`src/rtl/multi_debouncer_if.sv`:
```
// Button bundle between the raw board inputs and the debouncer.
// The master side drives the raw buttons; the slave side returns clean levels and edge pulses.
interface multi_debouncer_if #(
  parameter int NUM_CH = 4
);
  logic [NUM_CH-1:0] i_btn;
  logic [NUM_CH-1:0] o_btn_state;
  logic [NUM_CH-1:0] o_press;
  logic [NUM_CH-1:0] o_release;

  modport master (
    output i_btn,
    input  o_btn_state,
    input  o_press,
    input  o_release
  );

  modport slave (
    input  i_btn,
    output o_btn_state,
    output o_press,
    output o_release
  );
endinterface

```
`src/rtl/multi_debouncer.sv`:
```
// Multi-channel push-button debouncer: synchroniser, polarity normalisation and a
// symmetric per-channel stability FSM producing a clean level plus press/release pulses.
module multi_debouncer #(
  parameter int NUM_CH      = 4,
  parameter int CNT_W       = 16,
  parameter int ACTIVE_LOW  = 0,
  parameter int SYNC_STAGES = 2
) (
  input  logic               i_clk,
  input  logic               i_rst_n,
  multi_debouncer_if.slave   bus
);

  typedef enum logic [1:0] {
    STABLE_LO = 2'd0,
    CHECK_HI  = 2'd1,
    STABLE_HI = 2'd2,
    CHECK_LO  = 2'd3
  } state_e;

  localparam logic              AL_BIT   = (ACTIVE_LOW != 0);
  localparam logic [NUM_CH-1:0] SYNC_RST = {NUM_CH{AL_BIT}};
  localparam logic [CNT_W-1:0]  CNT_MAX  = '1;
  localparam logic [CNT_W-1:0]  CNT_ONE  = CNT_W'(1);

  logic [NUM_CH-1:0] sync_q [SYNC_STAGES];
  logic [NUM_CH-1:0] sync_d [SYNC_STAGES];
  logic [NUM_CH-1:0] norm;

  state_e            state_q [NUM_CH];
  state_e            state_d [NUM_CH];
  logic [CNT_W-1:0]  cnt_q   [NUM_CH];
  logic [CNT_W-1:0]  cnt_d   [NUM_CH];

  logic [NUM_CH-1:0] btn_state_q, btn_state_d;
  logic [NUM_CH-1:0] press_q, press_d;
  logic [NUM_CH-1:0] release_q, release_d;

  // Synchroniser chain; flops idle at the inactive raw level so reset exit is quiet
  always_comb begin
    sync_d[0] = bus.i_btn;
    for (int s = 1; s < SYNC_STAGES; s++) begin
      sync_d[s] = sync_q[s-1];
    end
  end

  always_ff @(posedge i_clk or negedge i_rst_n) begin
    if (!i_rst_n) begin
      for (int s = 0; s < SYNC_STAGES; s++) begin
        sync_q[s] <= SYNC_RST;
      end
    end else begin
      for (int s = 0; s < SYNC_STAGES; s++) begin
        sync_q[s] <= sync_d[s];
      end
    end
  end

  assign norm = sync_q[SYNC_STAGES-1] ^ {NUM_CH{AL_BIT}};

  // Per-channel stability FSM; a level reversal always wins over the terminal count
  always_comb begin
    for (int k = 0; k < NUM_CH; k++) begin
      state_d[k]   = state_q[k];
      cnt_d[k]     = '0;
      press_d[k]   = 1'b0;
      release_d[k] = 1'b0;
      case (state_q[k])
        STABLE_LO: begin
          if (norm[k]) state_d[k] = CHECK_HI;
        end
        CHECK_HI: begin
          if (!norm[k]) begin
            state_d[k] = STABLE_LO;
          end else if (cnt_q[k] == CNT_MAX) begin
            state_d[k] = STABLE_HI;
            press_d[k] = 1'b1;
          end else begin
            cnt_d[k] = cnt_q[k] + CNT_ONE;
          end
        end
        STABLE_HI: begin
          if (!norm[k]) state_d[k] = CHECK_LO;
        end
        CHECK_LO: begin
          if (norm[k]) begin
            state_d[k] = STABLE_HI;
          end else if (cnt_q[k] == CNT_MAX) begin
            state_d[k]   = STABLE_LO;
            release_d[k] = 1'b1;
          end else begin
            cnt_d[k] = cnt_q[k] + CNT_ONE;
          end
        end
        default: state_d[k] = STABLE_LO;
      endcase
      btn_state_d[k] = (state_d[k] == STABLE_HI) || (state_d[k] == CHECK_LO);
    end
  end

  always_ff @(posedge i_clk or negedge i_rst_n) begin
    if (!i_rst_n) begin
      for (int k = 0; k < NUM_CH; k++) begin
        state_q[k] <= STABLE_LO;
        cnt_q[k]   <= '0;
      end
      btn_state_q <= '0;
      press_q     <= '0;
      release_q   <= '0;
    end else begin
      for (int k = 0; k < NUM_CH; k++) begin
        state_q[k] <= state_d[k];
        cnt_q[k]   <= cnt_d[k];
      end
      btn_state_q <= btn_state_d;
      press_q     <= press_d;
      release_q   <= release_d;
    end
  end

  assign bus.o_btn_state = btn_state_q;
  assign bus.o_press     = press_q;
  assign bus.o_release   = release_q;

endmodule

```
`src/flat_wrapper.sv`:
```
// flat-port wrapper written by rule: the top's interface ports become plain ports
module multi_debouncer_flat 
#(
  parameter int NUM_CH      = 4,
  parameter int CNT_W       = 16,
  parameter int ACTIVE_LOW  = 0,
  parameter int SYNC_STAGES = 2
)
  (i_clk, i_rst_n, bus_i_btn, bus_o_btn_state, bus_o_press, bus_o_release);
  multi_debouncer_if #(.NUM_CH(NUM_CH)) bus_i ();
  input  logic i_clk;
  input  logic i_rst_n;
  input wire logic [$bits(bus_i.i_btn)-1:0] bus_i_btn;
  output wire logic [$bits(bus_i.o_btn_state)-1:0] bus_o_btn_state;
  output wire logic [$bits(bus_i.o_press)-1:0] bus_o_press;
  output wire logic [$bits(bus_i.o_release)-1:0] bus_o_release;
  assign bus_i.i_btn = bus_i_btn;
  assign bus_o_btn_state = bus_i.o_btn_state;
  assign bus_o_press = bus_i.o_press;
  assign bus_o_release = bus_i.o_release;
  multi_debouncer #(.NUM_CH(NUM_CH), .CNT_W(CNT_W), .ACTIVE_LOW(ACTIVE_LOW), .SYNC_STAGES(SYNC_STAGES)) u_core (.i_clk(i_clk), .i_rst_n(i_rst_n), .bus(bus_i));
endmodule
```
`config.mk`:
```
export PLATFORM = asap7
export DESIGN_NAME = multi_debouncer_flat
export DESIGN_NICKNAME = d
export VERILOG_FILES = /design/src/rtl/multi_debouncer_if.sv /design/src/rtl/multi_debouncer.sv /design/src/flat_wrapper.sv
export SDC_FILE = /design/constraint.sdc
export NUM_CORES = 1
export LEC_CHECK = 0
export BUFFER_PORTS_ARGS = -buffer_cell BUFx2_ASAP7_75t_R
export CAP_MARGIN = 20
export CORE_ASPECT_RATIO = 1.2
export CORE_MARGIN = 1
export CORE_UTILIZATION = 42
export CORNER = BC
export CTS_CLUSTER_SIZE = 24
export DETAILED_ROUTE_END_ITERATION = 10
export GPL_ROUTABILITY_DRIVEN = 0
export PLACE_DENSITY = 0.73
export SKIP_LAST_GASP = 1
export SYNTH_ARGS = -nofsm -noshare
export SYNTH_HDL_FRONTEND = slang
export SYNTH_SLANG_ARGS = --single-unit
```
`constraint.sdc`:
```
# times in ps, capacitances in fF
create_clock -name i_clk -period 180 [get_ports i_clk]
set_input_delay 36 -clock i_clk [delete_from_list [all_inputs] [get_ports i_clk]]
set_output_delay 36 -clock i_clk [all_outputs]
set_load 5 [all_outputs]
```
== Word level (Yosys, flattened, before mapping) ==
Index checks and enable logic that the tools add are counted.

* Output and inout port bits: 12
* Word-level logic and storage cells: 113
* Register bits: 92
* Bits of input ports: 6

* Equal/unequal tests: 24
* Reductions and logical operators: 8
* Muxes and demuxes: 64
* Add/sub/neg operators: 4

{| class="wikitable"
|+ Operators by type and width
! operator !! number
|-
| 16-bit two-way mux || 12
|-
| 16-bit one-hot mux with 2 select lines || 4
|-
| 16-bit by 1-bit adder with 16-bit output, second input constant || 4
|-
| 16-bit equality test, second input constant || 4
|-
| 2-bit two-way mux || 24
|-
| 2-bit equality test, second input constant || 16
|-
| 2-bit one-hot mux with 4 select lines || 4
|-
| 1-bit two-way mux || 20
|-
| 2-bit by 1-bit equality test with 1-bit output, second input constant || 4
|-
| 2-bit zero test || 4
|-
| 1-bit logical OR || 4
|}

== Longest topological paths before layout ==
Gate-level depths: netlist (run 1).

* Depth in word-level cells: 6
* Depth in mapped cells: 6

== Worst setup path after synthesis (run 1) ==
No wires, ideal clock.

* Path type: reg-to-reg
* Start point: register u_core.cnt_q[0] (netlist bit)
* End point: register u_core.cnt_q[10] (netlist bit)
* Buffers on the path: 1
* Slack: -14.8 ps
* Arrival time: 180.2 ps
* Cell stages (with the launch flop): 6
* Clock period less this slack: 194.8 ps
* Cells stage by stage: DFFASRHQNx1 OR5x1 BUFx6f OR4x2 XOR2x2 AND2x4

{| class="wikitable"
|+ RTL lines
! item !! line !! RTL
|-
| start, declared || multi_debouncer.sv:32 || <nowiki>logic [CNT_W-1:0] cnt_q [NUM_CH];</nowiki>
|-
| start signal, assigned by index || multi_debouncer.sv:113 || <nowiki>cnt_q[k] <= cnt_d[k];</nowiki>
|}

==> results of run 1 <==
-- Yosys cell counts, types with 4 or more instances --
cell type / count
DFFASRHQNx1: 88
INVx1: 33
NAND2x1: 31
AND3x1: 27
AND3x2: 22
OAI21x1: 13
OR3x1: 13
OR4x1: 13
XOR2x2: 13
AND2x4: 12
OR3x2: 12
AND2x2: 10
OR3x4: 9
OR2x2: 7
AO21x1: 6
BUFx6f: 6
OR5x1: 6
AOI21x1: 4
BUFx2: 4
NOR2x1: 4
OR4x2: 4
-- layout make-up --
class | count | area share, %
Sequential cell | 88 | 42.07
Multi-Input combinational cell | 237 | 33.72
Timing Repair Buffer | 106 | 11.75
Tie cell | 88 | 4.854
Tap cell | 98 | 3.604
Inverter | 33 | 1.931
Clock buffer | 14 | 1.875
Clock inverter | 2 | 0.2022
-- worst register-to-register path, stage delays in order (launching register included) --
cell and delay, ps:
DFFASRHQNx1 46, OR5x1 42, BUFx3 22, OR3x4 35
NAND2x1 9, AND3x2 20
-- layer usage --
| layer | routed length, um | track usage, % | up-vias |
|---|---|---|---|
| M7 | 0 | 0 | - |
| M6 | 0 | 0 | 0 |
| M5 | 25 | 2.426 | 0 |
| M4 | 61 | 1.585 | 22 |
| M3 | 527 | 13.21 | 169 |
| M2 | 359 | 13.19 | 2202 |
| M1 | - | - | 1557 |
-- power groups by stage --
stage	registers [W]	logic, W	clock network (W)
floorplan	0.000456	0.0000530	0
global placement	0.000452	0.0000822	0
detailed placement	0.000452	0.0000833	0
CTS	0.000439	0.0000882	0.000442
global route	0.000438	0.0000981	0.000465
finish	0.000438	0.0000928	0.000437
-- flip-flops by register name, summed over array words and instances, names as in the netlist --
register / cells
u_core.bus.o_press: 4
u_core.bus.o_release: 4
u_core.cnt_q: 64
u_core.norm: 4
u_core.state_q: 8
u_core.sync_d: 4
-- metrics by stage --
stage	hold WS, ps	setup TNS (ps)	instances	power, W	worst slack, ps
floorplan	19.10	-379.8	455	0.0005092	-10.80
global placement	31.14	0	622	0.0005338	1.697
detailed placement	31.62	-1.017	622	0.0005351	-0.6724
CTS	7.627	-17.66	651	0.0009690	-3.626
global route	5.421	-102.1	666	0.001001	-7.566
finish	6.770	-34.76	666	0.0009678	-4.639
-- how the worst max path moves through the flow --
stage / start / endpoint / slack (ps)
finish: u_core.cnt_q[1] / u_core.cnt_q[7] / -5
global route: u_core.cnt_q[20] / u_core.cnt_q[23] / -8
CTS: u_core.cnt_q[0] / u_core.cnt_q[7] / -4
detailed placement: u_core.cnt_q[20] / u_core.cnt_q[23] / -0.7
global placement: u_core.cnt_q[4] / u_core.cnt_q[7] / 2
floorplan: u_core.cnt_q[48] / u_core.cnt_q[61] / -11
-- kinds of logic (layout without fill, tap and decap cells) --
kind of cell / Yosys count / in the layout / synth area share [%]
xor+xnor: 16 / 16 / 4.128
simple gates: 189 / 190 / 32.01
compound gates: 29 / 31 / 5.605
other cells: 1 / 88 / 0.07036
flops: 88 / 88 / 53.66
buf+inv: 45 / 155 / 4.526
-- timing repair --
item | CTS | global route
setup endpoints to repair | 12 | 50
resized for setup | 7 | 11
hold endpoints to repair | 15 | 0
setup buffers | 4 | 12
hold buffers | 9 | 0
cloned | 0 | 3
pin swaps | 4 | 17
==> reports/qor.yml, run 1 <==
pwr:
  power_frac_comb_pct: 9.6
  power_density_mw_per_mm2: 12200
  swShare_pct: 31.32
  vdd_drop_max_v: 0.005145
  p_leak_nw: 44.27
  p_sw_w: 0.0003031
  p_int_w: 0.0006646
  pwr-share-seq_pct: 45.3
  p_clk_share_pct: 45.1
sta:
  setup_violations: 18
  rsz0062_at_grt: "true"
  worst_slew_pin_slew_ps: 83.28
  fmax_mhz: 5416
  skew_ps: 3.256
  finalCriticalPeriod_ps: 184.6
  slew_violations: 0
  relSlewSlack_pct: 73.98
  layout_setup_ws_ps: -4.639
  hold_viol: 0
  fin_crit_sh_pct: 102.6
cts:
  clockRootBuffer: "BUFx4"
  h-tree-depth: 3
  cts_tree: "built"
  insertion_delay_ps: 48
  cts_max_path_buffers: 2
  cts.sinks: 88
  path_clk_slew_ps: 19
  cts_buffers: 9
final_layout:
  multiInputGateArea_um2: 26.74
  nFillCells: 726
  diodes: 0
  register_area_um2: 33.36
  syn2layout_area_growth_pct: 27.56
  layout_common_cells: "DFFASRHQNx1 (88), TIEHIx1 (88), BUFx3 (76)"
  nets: 569
  final_core_util_pct: 54.15
  drive_gt1_share_pct: 41.73
  fin_area_um2: 79.30
critical_path:
  cpPeakStageDelay_ps: 46
  r2r_setup_slack_ps: -5
  cpMaxStageDelayCell: "DFFASRHQNx1"
  worstPathArrival_ps: 222
  reg2reg_to: "u_core.cnt_q[7]"
  crit_family: "simple AND/OR/NAND/NOR gates"
  path_max_fanout: 6
  crit_required_ps: 217
  worstRegToRegCells: 5
  worstPathCellList: "OR5x1, BUFx3, OR3x4, NAND2x1, AND3x2"
  r2r-start: "u_core.cnt_q[1]"
  start_kind: "flop"
  endpoint_kind: "flop"
  path_class: "flop to flop"
  path_depth: 5
  critPathBufInv: 1
grt:
  grt_max_degree: 27
  grt_first_pass_wirelength_mm: 1.641
  grt_pass1_vias: 3830
  gr-total-overflow: 0
  grt_usage_pct: 6.230
die:
  die_w_um: 13.11
  rows: 49
  start_util_pct: 42.45
  fp.dieH_um: 15.33
  die-area_um2: 200.9
  ios: 18
  core_um2: 146.5
route:
  ant_nets: 0
  routedWlPerCell_um: 1.461
  firstDrtPassIters: 4
  drt_iter0_markers: 127
  route.detailed.drc: 0
  vias: 3950
  drt-total-wl_um: 973
  vias_per_cell: 5.931
yosys:
  seq_area_frac_synth_pct: 53.66
  ys_warn_count: 1
  syn_inst: 368
  yosys-top-cells-area: "DFFASRHQNx1 (54%), NAND2x1 (4.4%), AND3x1 (3.8%)"
  netlist_area_um2: 62.17
  synth_flop_cell: "DFFASRHQNx1"
  synth_top_area_share_pct: 53.66
  avgSynthCellArea_um2: 0.1689
  async_flop_share_pct: 100.0
  ys_ff_latch: 88
  ys_types: 35
  synth_top_area_cell: "DFFASRHQNx1"
placed_design:
  place_hpwl_um: 691.6
  placed_area_um2: 74.58
  port_buffers: 17
flow_run:
  maxCapViolations: 0
run_status:
  violations: "negative setup slack"
  outcome: "finished with violations"
worst_hold_path:
  min_path_type: "input port to asynchronous set/reset pin"
Power figures use the tool's default switching activity.
==> inputs of run 2 (changes only) <==
- CORE_UTILIZATION: 42 -> 55
- PLACE_DENSITY: 0.73 -> 0.88
- clock period: 180 -> 151 ps (I/O delays scaled with it)
==> reports/qor.yml, run 2 (synthesized netlist as in run 1, its figures left out) <==
cts:
  cts_tree: "built"
  cts.sinks: 88  # unchanged
  cts_buffers: 9  # unchanged
  h-tree-depth: 3  # unchanged
  insertion_delay_ps: 49  # about the same
  path_clk_slew_ps: 22  # +2 ps
  clockRootBuffer: "BUFx4"
  cts_max_path_buffers: 2  # unchanged
sta:
  finalCriticalPeriod_ps: 193.5  # +8.886 ps
  slew_violations: 0  # unchanged
  setup_violations: 84  # +66
  skew_ps: 3.976  # +0.7195 ps
  hold_viol: 1  # +1
  worst_slew_pin_slew_ps: 92.83  # +9.550 ps
  whs_ps: -1.282  # -8.052 ps
  relSlewSlack_pct: 70.99  # -3.0 points
  rsz0062_at_grt: "true"
  layout_setup_ws_ps: -42.52  # -37.89 ps
  fmax_mhz: 5167  # -4.6%
  fin_crit_sh_pct: 128.2  # +26 points
die:
  fp.dieH_um: 13.65  # -11%
  die_w_um: 11.71  # -11%
  core_um2: 109.6  # -25%
  rows: 42  # -14%
  start_util_pct: 56.72  # +14 points
  ios: 18  # unchanged
  die-area_um2: 159.7  # -20%
route:
  ant_nets: 0  # unchanged
  firstDrtPassIters: 3  # -1
  vias: 4573  # +16%
  drt-total-wl_mm: 1.308  # +34%
  route.detailed.drc: 0  # unchanged
  routedWlPerCell_um: 1.861  # +27%
  wl_m2_um: 401  # +12%
  wl_m3_um: 737  # +40%
  vias_per_cell: 6.505  # +9.7%
  drt_iter0_markers: 71  # -44%
  dr_wl_m4_um: 140  # +130%
  top_layer: "M5"
placed_design:
  placed_area_um2: 76.68  # +2.8%
  pre_cts_ws_ps: -33.07  # -32.40 ps
  place_hpwl_um: 744.8  # +7.7%
  port_buffers: 17  # unchanged
  dp_cells: 636  # +2.3%
pwr:
  vdd_drop_max_v: 0.005796  # +13%
  power_density_mw_per_mm2: 13400  # +9.8%
  p_leak_nw: 53.35  # +21%
critical_path:
  endpoint_kind: "flop"
  start_kind: "flop"
  worstPathArrival_ps: 229  # +7 ps
  path_class: "flop to flop"
  crit_required_ps: 186  # -31 ps
  path_max_fanout: 5  # -1
grt:
  grt_pass1_vias: 4307  # +12%
  grt_first_pass_wirelength_mm: 1.944  # +18%
  gr-total-overflow: 0  # unchanged
  grt_usage_pct: 9.326  # +3.1 points
  grt_max_degree: 25  # -7.4%
worst_hold_path:
  min_path_type: "input port to asynchronous set/reset pin"
final_layout:
  layout_common_cells: "BUFx3 (125), DFFASRHQNx1 (88), TIEHIx1 (88)"
  largest-register: "u_core.cnt_q"
  nets: 621  # +9.1%
  fin_area_um2: 85.06  # +7.3%
  nFillCells: 347  # -52%
  mostFrequentLayoutCell: "BUFx3"
  diodes: 0  # unchanged
  instances_no_fill: 703  # +5.6%
  drive_gt1_share_pct: 47.17  # +5.4 points
  top_regs: "u_core.cnt_q (64), u_core.state_q (8)"
  largest_reg_flops: 64  # unchanged
  syn2layout_area_growth_pct: 36.82
run_status:
  violations: "negative hold slack, negative setup slack"
  outcome: "finished with violations"
flow_run:
  maxCapViolations: 0  # unchanged
-- run 2: stage by stage --
step           power [W]  util (%)  setup TNS, ps
4_1_cts         0.001126     75.72          -1866
3_3_place_gp   0.0006444     69.95          -1507
2_1_floorplan  0.0006071         -          -2392
3_5_place_dp   0.0006460     69.95          -1609
5_1_grt         0.001169     77.60          -2537
6_report        0.001140     77.60          -2345
-- run 2: area by class of cell --
| cell class | instances | area (um2) | share of cell area (%) |
|---|---|---|---|
| sequential | 88 | 33.36 | 39.22 |
| multi-input combinational | 238 | 27.77 | 32.65 |
| timing repair buffer | 157 | 14.36 | 16.88 |
| tie | 88 | 3.849 | 4.525 |
| tap | 84 | 2.449 | 2.880 |
| inverter | 33 | 1.604 | 1.885 |
| clock buffer | 9 | 0.9185 | 1.080 |
| clock inverter | 6 | 0.7436 | 0.8742 |
-- run 2: routing by layer --
metal  vias up  global-route usage (%)
M1        1665                       -
M2        2520                   19.98
M3         355                   20.74
M4          33                   1.792
M5           0                   2.791
M6           0                       0
M7           -                       0
-- run 2: where the power goes --
part / switching, W / leakage (nW) / internal (W) / total [W]
clock network: 0.000320 / 1.09 / 0.000170 / 0.000490
registers: 0.00000591 / 9.01 / 0.000516 / 0.000522
logic: 0.0000771 / 43.3 / 0.0000509 / 0.000128
-- run 2: repair_timing --
item	in CTS	in global routing
gates cloned	4	0
hold buffers	9	1
endpoints found under the hold margin	25	1
pin swaps	48	27
setup endpoints to repair	82	90
setup buffers	21	18
resized for setup	36	13
-- run 2: worst paths after layout --
check,from,endpoint,slack (ps),cells past startpoint
setup / recovery,u_core.cnt_q[20],u_core.cnt_q[23],-43,5
hold / removal,i_rst_n,u_core.cnt_q[59],-1,2
setup reg to reg,u_core.cnt_q[20],u_core.cnt_q[23],-43,5
hold reg to reg,u_core.sync_d[0],u_core.norm[0],31,1
max in group asynchronous,i_rst_n,u_core.cnt_q[7],88,3
min in group i_clk,bus_i_btn[1],u_core.sync_d[1],2,3
-- run 2: worst max-delay path: stages, from the launching register on --
cell and delay (ps):
DFFASRHQNx1 46, OR5x1 46, BUFx3 22, OR3x4 33
NAND2x1 10, AND3x2 20
==> inputs of run 3 (changes only) <==
- BUFFER_PORTS_ARGS: -buffer_cell BUFx2_ASAP7_75t_R -> default
- CORE_MARGIN: 1 -> 2
- CORE_UTILIZATION: 55 -> 57
- DONT_BUFFER_PORTS: default -> 1
- PLACE_DENSITY: 0.88 -> 0.89
==> reports/qor.yml, run 3 (synthesized netlist as in run 1, its figures left out) <==
die:
  rows: 41  # -2.4%
  start_util_pct: 59.43  # +2.7 points
  fp.dieH_um: 15.44  # +13%
  die_w_um: 13.53  # +16%
  core_um2: 104.6  # -4.6%
  die-area_um2: 209.0  # +31%
  ios: 18  # unchanged
critical_path:
  cpPeakStageDelay_ps: 46  # about the same
  cpMaxStageDelayCell: "OR5x1"
  crit_required_ps: 187  # about the same
  worstPathArrival_ps: 226  # -3 ps
  endpoint_kind: "flop"
  start_kind: "flop"
  path_class: "flop to flop"
  worstRegToRegCells: 5  # unchanged
  r2r_setup_slack_ps: -39  # +3 ps
  r2r-start: "u_core.cnt_q[16]"
  reg2reg_to: "u_core.cnt_q[23]"
  path_max_fanout: 5  # unchanged
  worstPathCellList: "OR5x1, BUFx3, OR3x4, NAND2x1, AND3x2"
grt:
  grt_max_degree: 89  # +260%
  grt_pass1_vias: 4230  # -1.8%
  grt_first_pass_wirelength_mm: 1.963  # +0.98%
  gr-total-overflow: 0  # unchanged
  grt_usage_pct: 7.070  # -2.3 points
run_status:
  violations: "negative setup slack"
  outcome: "finished with violations"
final_layout:
  drive_gt1_share_pct: 44.71  # -2.5 points
  syn2layout_area_growth_pct: 32.13
  instances_no_fill: 668  # -5.0%
  nets: 587  # -5.5%
  top_regs: "u_core.cnt_q (64), u_core.state_q (8)"
  mostFrequentLayoutCell: "BUFx3"
  layout_common_cells: "BUFx3 (98), DFFASRHQNx1 (88), TIEHIx1 (88)"
  largest_reg_flops: 64  # unchanged
  diodes: 0  # unchanged
  largest-register: "u_core.cnt_q"
cts:
  cts_max_path_buffers: 2  # unchanged
  cts_buffers: 9  # unchanged
  h-tree-depth: 3  # unchanged
  clockRootBuffer: "BUFx4"
  path_clk_slew_ps: 21  # about the same
  insertion_delay_ps: 49  # about the same
  cts_tree: "built"
  cts.sinks: 88  # unchanged
route:
  vias_per_cell: 6.546  # +0.64%
  drt_iter0_markers: 79  # +11%
  routedWlPerCell_um: 1.859  # about the same
  ant_nets: 0  # unchanged
  firstDrtPassIters: 4  # +1
  vias: 4373  # -4.4%
  drt-total-wl_mm: 1.242  # -5.0%
  route.detailed.drc: 0  # unchanged
worst_hold_path:
  hold_start: "bus_i_btn[3]"
  hold_path_depth: 3
  hold_end: "u_core.sync_d[3]"
  min_path_type: "input port to flop"
placed_design:
  port_buffers: 0  # -17
  dp_cells: 613  # -3.6%
  place_hpwl_um: 745.8  # +0.13%
  pre_cts_ws_ps: -34.12  # -1.057 ps
pwr:
  p_leak_nw: 49.63  # -7.0%
  pwr-share-seq_pct: 44.4  # -1.4 points
  p_int_w: 0.0007812  # +6.0%
  p_sw_w: 0.0003948  # -2.1%
  vdd_drop_max_v: 0.005929  # +2.3%
  power_density_mw_per_mm2: 14320  # +6.8%
  power.total_w: 0.001176  # +3.2%
  power_frac_comb_pct: 10.3  # -0.9 points
  swShare_pct: 33.57  # -1.8 points
  p_clk_share_pct: 45.3  # +2.3 points
sta:
  skew_ps: 4.016  # +0.03978 ps
  setup_violations: 84  # unchanged
  fmax_mhz: 5255  # +1.7%
  relSlewSlack_pct: 57.20  # -14 points
  worst_slew_pin_slew_ps: 137.0  # +44.13 ps
  slew_violations: 0  # unchanged
  finalCriticalPeriod_ps: 190.3  # -3.217 ps
  fin_crit_sh_pct: 126.0  # -2.1 points
  layout_setup_ws_ps: -39.31  # +3.217 ps
  hold_viol: 0  # -1
  rsz0062_at_grt: "true"
flow_run:
  maxCapViolations: 0  # unchanged
[run 3: changes by cell type in the layout (fill, tap and decap cells not counted), moves of 2 or more]
cell,delta
OR2x6,+2
AND2x2,+2
AND2x4,-2
BUFx6f,-6
NAND2x1,-2
INVx4,-4
INVx5,+5
BUFx3,-27
NAND2x2,+2
[run 3: cell type report]
cell class | count | area (um2)
timing repair buffer | 123 | 11.15
clock inverter | 5 | 0.4520
clock buffer | 11 | 1.225
tie | 88 | 3.849
fill | 380 | 22.47
multi-input combinational | 238 | 28.05
tap | 82 | 2.391
sequential | 88 | 33.36
inverter | 33 | 1.662
[run 3: metrics by stage]
| step | hold slack (ps) | area (um2) | util, % | setup TNS, ps |
|---|---|---|---|---|
| 2_1_floorplan | 13.30 | 66.11 | - | -2392 |
| 3_3_place_gp | 20.31 | 74.85 | 71.55 | -1490 |
| 3_5_place_dp | 20.32 | 74.85 | 71.55 | -1656 |
| 4_1_cts | 0.7617 | 80.80 | 77.24 | -1815 |
| 5_1_grt | -0.002248 | 82.14 | 78.52 | -2304 |
| 6_report | 2.963 | 82.14 | 78.52 | -2103 |
[run 3: what timing repair did]
item,4_1_cts,5_1_grt
endpoints found under the setup margin,82,84
hold endpoints to repair,92,6
hold buffers,14,2
pin swaps,55,17
setup buffers,11,8
gates cloned,4,0
[run 3: critical path, delay by kind of cell (launching register included)]
kind	cells	cell delay, ps
flip-flops	1	45
AND/OR/NAND/NOR	4	109
buffers and inverters	1	22
[run 3: routing by layer]
metal	global-route usage (%)	up-vias	routed length (um)
M4	1.893	34	128
M1	-	1594	-
M2	14.21	2412	371
M5	2.198	0	32
M7	0	-	0
M3	15.85	333	709
M6	0	0	0
[run 3: worst max path at each step]
stage | start | endpoint | slack, ps | depth (start not counted)
after detailed placement | u_core.cnt_q[17] | u_core.cnt_q[23] | -34 | 5
after floorplan | u_core.cnt_q[48] | u_core.cnt_q[61] | -40 | 5
after CTS | u_core.cnt_q[16] | u_core.cnt_q[23] | -39 | 5
after global routing | u_core.cnt_q[16] | u_core.cnt_q[23] | -41 | 5
final | u_core.cnt_q[16] | u_core.cnt_q[23] | -39 | 5
after global placement | u_core.cnt_q[20] | u_core.cnt_q[23] | -30 | 5
[run 3: power groups by stage]
stage / Clock [W] / Combinational, W / Sequential [W]
after floorplan: 0 / 0.0000632 / 0.000544
after global placement: 0 / 0.0000826 / 0.000538
after detailed placement: 0 / 0.0000838 / 0.000538
after CTS: 0.000533 / 0.000115 / 0.000522
after global routing: 0.000558 / 0.000127 / 0.000522
final: 0.000533 / 0.000121 / 0.000522
